$ cat src/rtl/cpu_pkg.sv
// cpu_pkg: opcode constants, opcode field position and fetch state encoding shared by the CPU blocks
package cpu_pkg;
  localparam logic [1:0] OP_ADD = 2'b00;
  localparam logic [1:0] OP_SUB = 2'b01;
  localparam logic [1:0] OP_CMP = 2'b10;
  localparam logic [1:0] OP_SW  = 2'b11;

  typedef enum logic [1:0] {IDLE, FETCH, DRAIN, DONE} fetch_state_e;

  function automatic int opc_msb(input int instr_w);
    return instr_w - 1;
  endfunction

  function automatic int opc_lsb(input int instr_w);
    return instr_w - 2;
  endfunction
endpackage

$ cat src/rtl/fetch_fifo.sv
// fetch_fifo: 2-entry FIFO holding {addr, instr} pairs returned from instruction memory
module fetch_fifo #(
  parameter int W = 40
) (
  input  logic         clk,
  input  logic         rst,
  input  logic         push,
  input  logic         pop,
  input  logic [W-1:0] wdata,
  output logic [W-1:0] rdata,
  output logic [1:0]   count,
  output logic         full,
  output logic         empty
);
  logic [W-1:0] mem_q [2];
  logic         wr_q, rd_q;
  logic [1:0]   count_q;

  // pointers and occupancy; simultaneous push and pop leave the count unchanged
  always_ff @(posedge clk or posedge rst) begin
    if (rst) begin
      wr_q    <= 1'b0;
      rd_q    <= 1'b0;
      count_q <= 2'd0;
    end else begin
      if (push) wr_q <= ~wr_q;
      if (pop) rd_q <= ~rd_q;
      count_q <= count_q + {1'b0, push} - {1'b0, pop};
    end
  end

  // storage needs no reset: an entry is only read after it has been written
  always_ff @(posedge clk) begin
    if (push) mem_q[wr_q] <= wdata;
  end

  assign rdata = mem_q[rd_q];
  assign count = count_q;
  assign full  = count_q == 2'd2;
  assign empty = count_q == 2'd0;

  push_not_full: assert property (@(posedge clk) disable iff (rst) !(push && full));
endmodule

$ cat src/rtl/fetch_unit.sv
// fetch_unit: walks the PC through synchronous instruction memory and hands words to the decoder
module fetch_unit
  import cpu_pkg::*;
#(
  parameter int ADDR_W     = 8,
  parameter int INSTR_W    = 32,
  parameter int RESET_PC   = 0,
  parameter int PROG_WORDS = 16
) (
  input  logic               clk,
  input  logic               rst,
  input  logic               start,
  output logic               imem_en,
  output logic [ADDR_W-1:0]  imem_addr,
  input  logic [INSTR_W-1:0] imem_rdata,
  output logic               if_valid,
  input  logic               if_ready,
  output logic [INSTR_W-1:0] if_instr,
  output logic [1:0]         if_opcode,
  output logic [ADDR_W-1:0]  if_pc,
  output logic               busy,
  output logic               done
);
  localparam int                MSB     = opc_msb(INSTR_W);
  localparam int                LSB     = opc_lsb(INSTR_W);
  localparam logic [ADDR_W-1:0] PC0     = RESET_PC[ADDR_W-1:0];
  localparam logic [ADDR_W-1:0] PC_ONE  = 1;
  localparam logic [ADDR_W:0]   LAST    = PROG_WORDS[ADDR_W:0];
  localparam logic [ADDR_W:0]   CNT_ONE = 1;

  fetch_state_e        state_q, state_d;
  logic [ADDR_W-1:0]   pc_q, pc_d, ret_addr_q;
  logic [ADDR_W:0]     issued_q, issued_d;
  logic                inflight_q;
  logic                pop, full, empty;
  logic [1:0]          count;
  logic [2:0]          occ;
  logic [ADDR_W-1:0]   head_addr;
  logic [INSTR_W-1:0]  head_instr;

  // occ is what the FIFO plus the read in flight will hold once this cycle's pop is taken
  assign pop = if_valid & if_ready;
  assign occ = {1'b0, count} + {2'b0, inflight_q} - {2'b0, pop};

  // next state, issue decision and PC/count updates
  always_comb begin
    state_d  = state_q;
    pc_d     = pc_q;
    issued_d = issued_q;
    imem_en  = 1'b0;
    case (state_q)
      IDLE, DONE: begin
        if (start) begin
          state_d  = FETCH;
          pc_d     = PC0;
          issued_d = '0;
        end
      end
      FETCH: begin
        imem_en = (occ < 3'd2) && (issued_q < LAST);
        if (imem_en) begin
          pc_d     = pc_q + PC_ONE;
          issued_d = issued_q + CNT_ONE;
        end
        if (issued_d == LAST) state_d = DRAIN;
      end
      DRAIN: begin
        if (occ == 3'd0) state_d = DONE;
      end
      default: state_d = IDLE;
    endcase
  end

  // state, PC and the single outstanding read tag
  always_ff @(posedge clk or posedge rst) begin
    if (rst) begin
      state_q    <= IDLE;
      pc_q       <= PC0;
      issued_q   <= '0;
      inflight_q <= 1'b0;
      ret_addr_q <= '0;
    end else begin
      state_q    <= state_d;
      pc_q       <= pc_d;
      issued_q   <= issued_d;
      inflight_q <= imem_en;
      ret_addr_q <= pc_q;
    end
  end

  fetch_fifo #(.W(ADDR_W + INSTR_W)) u_fifo (
    .clk   (clk),
    .rst   (rst),
    .push  (inflight_q),
    .pop   (pop),
    .wdata ({ret_addr_q, imem_rdata}),
    .rdata ({head_addr, head_instr}),
    .count (count),
    .full  (full),
    .empty (empty)
  );

  assign imem_addr = pc_q;
  assign if_valid  = !empty;
  assign if_instr  = empty ? '0 : head_instr;
  assign if_pc     = empty ? PC0 : head_addr;
  assign if_opcode = if_instr[MSB:LSB];
  assign busy      = (state_q == FETCH) || (state_q == DRAIN);
  assign done      = state_q == DONE;
endmodule

$ cat config.mk
export PLATFORM = asap7
export DESIGN_NAME = fetch_unit
export DESIGN_NICKNAME = d
export VERILOG_FILES = /design/src/rtl/cpu_pkg.sv /design/src/rtl/fetch_fifo.sv /design/src/rtl/fetch_unit.sv
export SDC_FILE = /design/constraint.sdc
export NUM_CORES = 1
export LEC_CHECK = 0
export BUFFER_PORTS_ARGS = -buffer_cell BUFx4_ASAP7_75t_R
export CAP_MARGIN = 20
export CORE_MARGIN = 1.2
export CORE_UTILIZATION = 50
export CORNER = BC
export DETAILED_ROUTE_END_ITERATION = 8
export GPL_ROUTABILITY_DRIVEN = 0
export PLACE_DENSITY_LB_ADDON = 0.05
export SYNTH_ARGS = -nofsm -noshare
export SYNTH_HDL_FRONTEND = slang
export SYNTH_SLANG_ARGS = --single-unit
$ cat constraint.sdc
# times in ps, capacitances in fF
create_clock -name clk -period 380 [get_ports clk]
set_input_delay 0 -clock clk [delete_from_list [all_inputs] [get_ports clk]]
set_output_delay 0 -clock clk [all_outputs]
set_load 2 [all_outputs]
==> results.ini, run 1 <==
[power]
p_per_area_mw_per_mm2=8790
internal_power_mw=0.581
swShare=0.293
peak_supply_drop_uv=2810
static_leak_nw=63.5
power.switching_mw=0.240
clkPwrFrac=0.309
pwr-share-comb=0.173
sequentialPowerShare=0.519

[sta]
maxSlewViolCount=0
fin_setup_tns_ps=0
hold_ws_ps=1.95
tightest_slew_ps=197
fmax_achieved_mhz=3720
layout_min_cycle_time_ps=269
grt_setup_unrepaired=false
headroom_to_the_max_slew_limit=0.384
setup_violations=0
worst_skew_ps=3.39
layout_worst_path_cycle_share=0.707
finalHoldViolCount=0

[cells_and_area]
drive_above_1_share=0.437
synthToLayoutAreaGrowth_pct=27.9
antenna-diode-count=0
total_nets_final=773

[route]
totalWireLength_mm=1.39
vias_per_cell=6.31
vias_after_detailed_routing=5235
drt_first_iter_violations=139
wl_per_cell_um=1.67
number_of_optimization_iterations_in_the_first_detailed_route_pass=3
drc_errors_left=0
ant_nets=0

[setup_path]
critPathKind=reg -> out
cp-end-kind=primary output
startpoint=u_fifo.count[0]
critical_path_required_ps=380
cp_slowest_stage_delay_ps=69
critPathTopFamily=simple AND/OR/NAND/NOR gates
worstSetupStartpointType=flop
arrival_ps=269
reg2regPathDepth=6
critPathMaxFanout=42
critPathSlowestCell=NAND2x1
path_depth=3
path_buf_inv=1
crit_chain=NAND2x1, OA211x2, BUFx4
r2r_start=inflight_q

[grt]
grt_remaining_overflow=0
grt_start_max_net_pins=45
grt.busiest_layer=M2
grt_util_m4=0.0199
grt_pass1_vias=4995
grt_util_all_layers=0.0824
global_route_wire_length_before_repair_mm=2.27
grt.m3_usage=0.163
gr-usage-m2=0.186

[synthesis]
netlist_top_cells_area=DFFHQNx1 32%, DFFASRHQNx1 17%, AO21x1 8.0%, OA211x2 6.9%, NAND2x1 6.7%
synth_cells=535
synth_compound_area_frac=0.210
yosys.area_share.simple=0.216
synth_comb_area_leader=simple AND/OR/NAND/NOR gates
ys_async_sr_fraction=0.286
yosysMostFrequentCell=DFFHQNx1
synth_xor_xnor_area_share=0.0158
ys.flop_type=DFFHQNx1
synth_commonest_cells=80 x DFFHQNx1, 67 x AO21x1, 58 x INVx1
synth-warning-count=1
synthDominantCellAreaShare=0.319
synth_adder_area_share=0.00179
average_instance_area_after_synthesis_um2=0.137
synth_sequential_area_ratio=0.485
synth.ff_latch_count=112
synth.largest_area_cell=DFFHQNx1
synth_cell_type_count=34
post_synth_instance_area_um2=73.1

[placed_design]
portBuffers=89
dp.final_hpwl_um=920

[cts]
cts_post_setup_buffers_inserted=0
htreeDepth=3
tritoncts_num_sinks=112
clk_transition_reported_paths_ps=24
cts-root-to-sink-buffers=2
cts.root.buffer_cell=BUFx4
cts_tree=built
cts_made_buffers=9
insertion_delay_ps=50

[status]
outcome=completed

[die]
floorplan.die_area_um2=210
chipHeight_um=14.5
floorplan.core_area_um2=143
floorplan.initialDensity=0.511
ioPinCount=90
fp.dieW_um=14.5
floorplan.rows=44

[worst_hold_path]
hold_path_depth=5
worstHoldStart=imem_rdata[7]
min_path_type=in -> reg

[flow_run]
maxCapViolCount=0

-- worst paths after layout --
| path | end | slack, ps |
|---|---|---|
| max in group asynchronous | u_fifo.rd_q | 345 |
| min in group asynchronous | imem_addr[2] | 4 |
| hold reg to reg | u_fifo.mem_q[0][39] | 37 |
| setup reg to reg | u_fifo.mem_q[0][4] | 133 |
| setup / recovery | if_opcode[1] | 111 |
| hold / removal | u_fifo.mem_q[0][7] | 2 |
-- final cells by class --
class | count | area [µm²]
Inverter | 60 | 2.68
Clock buffer | 13 | 1.57
Tie cell | 32 | 1.40
Clock inverter | 3 | 0.467
Multi-Input combinational cell | 329 | 32.4
Tap cell | 88 | 2.57
Fill cell | 797 | 49.6
Timing Repair Buffer | 193 | 16.9
Sequential cell | 112 | 35.5
-- timing repair --
item	CTS	global route
setup endpoints to repair	0	0
gates resized for setup	0	0
hold endpoints to repair	84	0
hold buffers	100	0
-- per-layer routing --
metal,vias to the layer above,wire (µm)
M7,-,0
M6,0,0
M5,0,62
M4,62,90
M3,213,680
M2,2839,552
M1,2121,-
-- kinds of logic after synthesis --
logic type / after synthesis
xor gates and xnor gates: 7
AOI/OAI and AO/OA: 146
other: 1
adders and majority gates: 1
buffers and inverters: 93
and+or+nand+nor: 175
DFF: 112
-- power by group through the flow --
stage	sequential [mW]	combinational [mW]	clock, mW
4_1_cts	0.426	0.141	0.257
6_report	0.426	0.142	0.254
2_1_floorplan	0.428	0.118	0
3_5_place_dp	0.442	0.126	0
5_1_grt	0.427	0.149	0.270
3_3_place_gp	0.442	0.124	0
-- state kept, by name, summed over array words and instances (netlist names), 2 cells and up --
name	cells
u_fifo.mem_q	80
issued_q	9
imem_addr	8
ret_addr_q	8
state_q	2
u_fifo.count	2
-- cells in the final DEF (no fill, tap or decap), types with 13 or more instances in the layout --
cell         netlist  layout
BUFx2             31     101
BUFx4              0      98
DFFHQNx1          80      80
AO21x1            67      67
INVx1             58      58
NAND2x1           56      56
OA211x2           43      43
NOR2x1            41      41
AND2x2            37      37
DFFASRHQNx1       32      32
TIEHIx1            1      32
AND3x1            17      17
OA21x2            13      13
-- per-stage QoR --
step | power (mW) | cells | utilization | area (µm²) | setup WS [ps]
global route | 0.847 | 830 | 0.653 | 93.5 | 104
global placement | 0.567 | 714 | 0.588 | 84.2 | 151
detailed placement | 0.568 | 714 | 0.588 | 84.2 | 146
floorplan | 0.545 | 566 | - | 74.5 | 187
finish | 0.822 | 830 | 0.653 | 93.5 | 111
CTS | 0.824 | 830 | 0.653 | 93.5 | 114
-- tightest hold or removal path, cell delays in order --
cell and delay [ps]:
BUFx2 10, BUFx4 17, BUFx2 13, AO21x1 14, BUFx2 12
(Power assumes the default switching activity.)
==> run 2, diff against run 1 <==
--- a/config.mk
+++ b/config.mk
@@ -5,6 +5,7 @@
 export SDC_FILE = /design/constraint.sdc
 export NUM_CORES = 1
 export LEC_CHECK = 0
+export ABC_AREA = 1
 export BUFFER_PORTS_ARGS = -buffer_cell BUFx4_ASAP7_75t_R
 export CAP_MARGIN = 20
 export CORE_MARGIN = 1.2
==> constraint.sdc (replaced) <==
# times in ps, capacitances in fF
create_clock -name clk -period 230 [get_ports clk]
set_input_delay 0 -clock clk [delete_from_list [all_inputs] [get_ports clk]]
set_output_delay 0 -clock clk [all_outputs]
set_load 2 [all_outputs]
==> results.ini, run 2 <==
[synthesis]
ys_async_sr_fraction=0.286
synth_sequential_area_ratio=0.468
synth_compound_area_frac=0.216
synth-warning-count=1
synth.ff_latch_count=112
synth_cell_type_count=29
average_instance_area_after_synthesis_um2=0.135
synth_commonest_cells=96 x NAND2x1, 80 x DFFHQNx1, 63 x INVx1
post_synth_instance_area_um2=75.8
synth_cells=562
synth.largest_area_cell=DFFHQNx1
synth_xor_xnor_area_share=0.0169
yosysMostFrequentCell=NAND2x1
yosys.area_share.simple=0.222
synth_adder_area_share=0
netlist_top_cells_area=DFFHQNx1 31%, DFFASRHQNx1 16%, NAND2x1 11%, NOR2x1 6.5%, OA211x2 6.2%
ys.flop_type=DFFHQNx1
synthDominantCellAreaShare=0.308
synth_comb_area_leader=simple AND/OR/NAND/NOR gates

[cells_and_area]
reg_top3=u_fifo.mem_q: 80 flops, issued_q: 9 flops
highest_count_cells_in_the_layout_ignoring_fill_and_taps=137 x BUFx2, 98 x BUFx4, 95 x NAND2x1, 80 x DFFHQNx1, 62 x INVx1
drive_above_1_share=0.458
synthToLayoutAreaGrowth_pct=32.5
antenna-diode-count=0
fillerInstances=764
largest_register_ffs=80
total_nets_final=847
top_register=u_fifo.mem_q
layout.cells.most_common=BUFx2

[power]
pwr-share-comb=0.589
clkPwrFrac=0.090
internal_power_mw=3.14
power.switching_mw=1.94
p_per_area_mw_per_mm2=50600
peak_supply_drop_uv=11000
static_leak_nw=57.1
swShare=0.382
sequentialPowerShare=0.321

[die]
fp.dieW_um=14.7
floorplan.rows=45
chipHeight_um=14.7
floorplan.die_area_um2=216
ioPinCount=90
floorplan.core_area_um2=149
floorplan.initialDensity=0.509

[cts]
cts_made_buffers=9
insertion_delay_ps=51
cts-root-to-sink-buffers=2
htreeDepth=3
cts.root.buffer_cell=BUFx4
cts_tree=built
clk_transition_reported_paths_ps=24
tritoncts_num_sinks=112

[sta]
maxSlewViolCount=0
headroom_to_the_max_slew_limit=0.619
worst_skew_ps=3.29
tightest_slew_ps=122
layout_worst_path_cycle_share=0.976
layout_min_cycle_time_ps=224
finalHoldViolCount=0
grt_setup_unrepaired=false
fmax_achieved_mhz=4460
fin_setup_tns_ps=0
postLayoutSetupSlackWorst_ps=5.61
setup_violations=0

[worst_hold_path]
whs_endpoint=u_fifo.mem_q[0][12]
min_path_type=in -> reg
hold_path_depth=5
worstHoldStart=imem_rdata[12]

[grt]
grt_remaining_overflow=0
grt_start_max_net_pins=81
global_route_wire_length_before_repair_mm=2.36
grt_pass1_vias=5393
grt_util_all_layers=0.0825

[setup_path]
critPathTopFamily=flip-flops
cp_slowest_stage_delay_ps=48
reg2regPathDepth=12
path_buf_inv=2
cp-end-kind=primary output
critPathMaxFanout=56
path_depth=4
worstSetupStartpointType=flop
critPathKind=reg -> out
reg2reg_setup_slack_ps=11
critical_path.reg2reg.endpoint=state_q[0]
critPathSlowestCell=DFFASRHQNx1
crit_chain=BUFx6f, NAND2x1, OA211x2, BUFx4
arrival_ps=224
critical_path_required_ps=230
r2r_start=u_fifo.count[1]

[flow_run]
maxCapViolCount=0

[route]
wl_per_cell_um=1.54
drt_first_iter_violations=121
number_of_optimization_iterations_in_the_first_detailed_route_pass=2
totalWireLength_mm=1.40
drc_errors_left=0
m3WireLength_um=687
vias_after_detailed_routing=5549
ant_nets=0
drt-m2-wl_um=547
vias_per_cell=6.12
routed.top_layer=M5
m4WireLength_um=109

[status]
outcome=completed

[placed_design]
portBuffers=89
dp.final_hpwl_um=919
place_ws_ps=13.0

==> run 2: cell types whose count changed in the layout (fill, tap and decap cells not counted), moves of 12 or more <==
cell	delta
AND2x2	-33
AND3x1	-14
AO21x1	-22
BUFx2	+36
BUFx3	+12
NAND2x1	+39
NOR2x1	+14
OA21x2	+29
==> run 2: metrics by stage <==
step / std cells / hold WS, ps / power (mW) / instance area [µm²] / utilization
floorplan: 593 / 3.58 / 3.76 / 77.1 / -
global placement: 751 / 21.8 / 4.43 / 88.1 / 0.592
detailed placement: 751 / 22.0 / 4.45 / 88.1 / 0.592
CTS: 906 / 2.01 / 5.10 / 100 / 0.674
global route: 906 / 1.73 / 5.26 / 100 / 0.674
finish: 906 / 4.40 / 5.08 / 100 / 0.674
==> run 2: timing repair <==
item	CTS	global route
hold endpoints to repair	108	0
gates resized for setup	0	1
setup buffers	3	0
hold buffers	136	0
endpoints found under the setup margin	33	2
==> run 2: how the worst max path moves through the flow <==
stage / from / endpoint
2_1_floorplan: u_fifo.count[0] / imem_addr[1]
3_3_place_gp: u_fifo.count[0] / state_q[0]
3_5_place_dp: u_fifo.count[0] / state_q[0]
4_1_cts: u_fifo.count[1] / if_instr[31]
5_1_grt: u_fifo.count[1] / state_q[0]
6_report: u_fifo.rd_q / if_instr[6]
==> run 2: cell families (layout without fill, tap and decap cells) <==
family          count (synthesis)  in the layout
flops                         112            112
xor+xnor                        8              8
simple gates                  179            179
compound gates                157            157
buf+inv                       105            328
other cells                     1             32
==> run 2: per-layer routing <==
layer | global-route usage | up-vias
M7 | 0 | -
M6 | 0 | 0
M5 | 0.0285 | 0
M4 | 0.0252 | 57
M3 | 0.171 | 219
M2 | 0.177 | 3005
M1 | - | 2268
==> run 2: final cells by class <==
cell class	count	area, µm²	area share
multi-input cells	344	34.6	0.345
well taps	90	2.62	0.0261
clock buffers	12	1.66	0.0166
inverters	70	3.21	0.0320
flip-flops and latches	112	35.5	0.353
repair buffers	242	21.0	0.209
tie cells	32	1.40	0.0139
clock inverters	4	0.423	0.00421
==> run 2: power by group through the flow <==
stage | logic (mW) | registers (mW) | clock network, mW
2_1_floorplan | 2.14 | 1.62 | 0
3_3_place_gp | 2.76 | 1.67 | 0
3_5_place_dp | 2.78 | 1.67 | 0
4_1_cts | 3.00 | 1.63 | 0.466
5_1_grt | 3.13 | 1.65 | 0.484
6_report | 2.99 | 1.63 | 0.458
==> run 2: worst register-to-register path, delay by kind of cell, from the launching register on <==
family | cells | stage delay [ps]
AOI/OAI and AO/OA | 2 | 23
DFF | 1 | 48
buffers and inverters | 3 | 46
and+or+nand+nor | 7 | 90
==> run 3, diff against run 2 <==
--- a/config.mk
+++ b/config.mk
@@ -5,7 +5,6 @@
 export SDC_FILE = /design/constraint.sdc
 export NUM_CORES = 1
 export LEC_CHECK = 0
-export ABC_AREA = 1
 export BUFFER_PORTS_ARGS = -buffer_cell BUFx4_ASAP7_75t_R
 export CAP_MARGIN = 20
 export CORE_MARGIN = 1.2
@@ -14,6 +13,7 @@
 export DETAILED_ROUTE_END_ITERATION = 8
 export GPL_ROUTABILITY_DRIVEN = 0
 export PLACE_DENSITY_LB_ADDON = 0.05
+export RECOVER_POWER = 25
 export SYNTH_ARGS = -nofsm -noshare
 export SYNTH_HDL_FRONTEND = slang
 export SYNTH_SLANG_ARGS = --single-unit
==> results.ini, run 3 (synthesis results as in run 1) <==
[die]
chipHeight_um=14.5
floorplan.die_area_um2=210
floorplan.core_area_um2=143
ioPinCount=90
fp.dieW_um=14.5
floorplan.rows=44
floorplan.initialDensity=0.511

[route]
wl_per_cell_um=1.70
totalWireLength_mm=1.44
drt_first_iter_violations=191
drc_errors_left=0
ant_nets=0
vias_after_detailed_routing=5367
number_of_optimization_iterations_in_the_first_detailed_route_pass=4
vias_per_cell=6.36

[sta]
grt_setup_unrepaired=false
layout_worst_path_cycle_share=0.955
layout_min_cycle_time_ps=220
finalHoldViolCount=0
setup_violations=0
headroom_to_the_max_slew_limit=0.705
tightest_slew_ps=94.4
fin_setup_tns_ps=0
fmax_achieved_mhz=4550
worst_skew_ps=3.34
maxSlewViolCount=0

[grt]
grt_pass1_vias=5200
global_route_wire_length_before_repair_mm=2.36
grt_start_max_net_pins=60
grt_util_all_layers=0.0858
grt_remaining_overflow=0

[power]
peak_supply_drop_uv=5250
power.switching_mw=0.391
internal_power_mw=1.01
p_per_area_mw_per_mm2=14800
swShare=0.279
pwr-share-comb=0.184
clkPwrFrac=0.329
static_leak_nw=65.1
sequentialPowerShare=0.487

[cells_and_area]
reg_top3=u_fifo.mem_q: 80 flops, issued_q: 9 flops
highest_count_cells_in_the_layout_ignoring_fill_and_taps=106 x BUFx2, 98 x BUFx4, 80 x DFFHQNx1, 67 x AO21x1, 59 x INVx1
synthToLayoutAreaGrowth_pct=29.6
layout.cells.most_common=BUFx2
finalCoreUtilization=0.662
antenna-diode-count=0
largest_register_ffs=80
fin_cells=844
multi_input_area_um2=32.5
top_register=u_fifo.mem_q
regArea_um2=35.5
drive_above_1_share=0.448
fillerInstances=800
total_nets_final=787

[cts]
cts.root.buffer_cell=BUFx4
clk_transition_reported_paths_ps=23
tritoncts_num_sinks=112
cts-root-to-sink-buffers=2
cts_tree=built
insertion_delay_ps=50
cts_post_setup_buffers_inserted=0
cts_made_buffers=9
htreeDepth=3

[status]
outcome=completed

[placed_design]
dp.final_hpwl_um=965
portBuffers=89
place_inst=724

[setup_path]
arrival_ps=220
crit_chain=NAND2x1, OA21x2, AND3x2, BUFx4
critPathSlowestCell=DFFASRHQNx1
worstSetupStartpointType=flop
cp-end-kind=primary output
critical_path_required_ps=230
cp_slowest_stage_delay_ps=60
critPathMaxFanout=7
critPathKind=reg -> out

[worst_hold_path]
min_path_type=in -> reg

[flow_run]
maxCapViolCount=0

-- run 3: cell types whose count changed in the layout (fill, tap and decap cells not counted), moves of 5 or more --
cell,delta
BUFx2,-31
OR3x1,+10
AND3x1,+13
OAI21x1,-11
NAND2x2,-5
NOR2x2,-5
XOR2x2,-6
OA21x2,-29
NOR2x1,-14
AO21x1,+22
OR2x2,+5
AND2x2,+33
NAND2x1,-40
-- run 3: final timing paths --
kind                                     start                  end  slack, ps  cells after the start
setup / recovery               u_fifo.count[0]              imem_en         10                      4
hold / removal                   imem_rdata[3]   u_fifo.mem_q[0][3]          4                      5
setup reg to reg                    state_q[1]         imem_addr[7]         20                      6
hold reg to reg            u_fifo.mem_q[0][39]  u_fifo.mem_q[0][39]         37                      1
max in group asynchronous                  rst        ret_addr_q[2]        199                      6
min in group asynchronous                  rst         imem_addr[0]         12                      6
-- run 3: area by class of cell --
cell class,count,area share
Clock buffer,14,0.0209
Inverter,60,0.0283
Multi-Input combinational cell,329,0.343
Tap cell,88,0.0271
Sequential cell,112,0.374
Clock inverter,2,0.00108
Timing Repair Buffer,207,0.190
Tie cell,32,0.0148
-- run 3: metal layers --
| layer | routed length (µm) | GRT usage | up-vias |
|---|---|---|---|
| M7 | 0 | 0 | - |
| M6 | 0 | 0 | 0 |
| M5 | 55 | 0.0328 | 0 |
| M4 | 107 | 0.0203 | 62 |
| M3 | 722 | 0.176 | 271 |
| M2 | 552 | 0.188 | 2884 |
| M1 | - | - | 2150 |
-- run 3: metrics by stage --
step | hold slack, ps | power [mW] | setup WS, ps | instance area (µm²)
4_1_cts | 1.36 | 1.41 | 2.54 | 94.7
3_3_place_gp | 21.6 | 0.934 | 27.5 | 85.0
2_1_floorplan | 3.58 | 0.901 | 37.1 | 74.5
3_5_place_dp | 21.8 | 0.938 | 25.6 | 85.0
5_1_grt | 0.238 | 1.44 | 3.11 | 94.8
6_report | 3.60 | 1.40 | 10.4 | 94.8
-- run 3: timing repair --
action,CTS,global route
hold endpoints to repair,97,0
hold buffers,104,0
resized for setup,0,2
endpoints found under the setup margin,0,32
-- run 3: critical path: cells and delay by family (launching register included) --
family / cells / cell delay, ps
AND/OR/NAND/NOR: 2 / 56
flip-flops: 1 / 60
buffers and inverters: 1 / 23
AO/OA/AOI/OAI: 1 / 27
-- run 3: power by group through the flow --
stage,registers (mW),clock network (mW),logic [mW]
6_report,0.682,0.461,0.258
5_1_grt,0.682,0.489,0.269
4_1_cts,0.682,0.468,0.256
3_5_place_dp,0.709,0,0.229
3_3_place_gp,0.708,0,0.226
2_1_floorplan,0.706,0,0.195
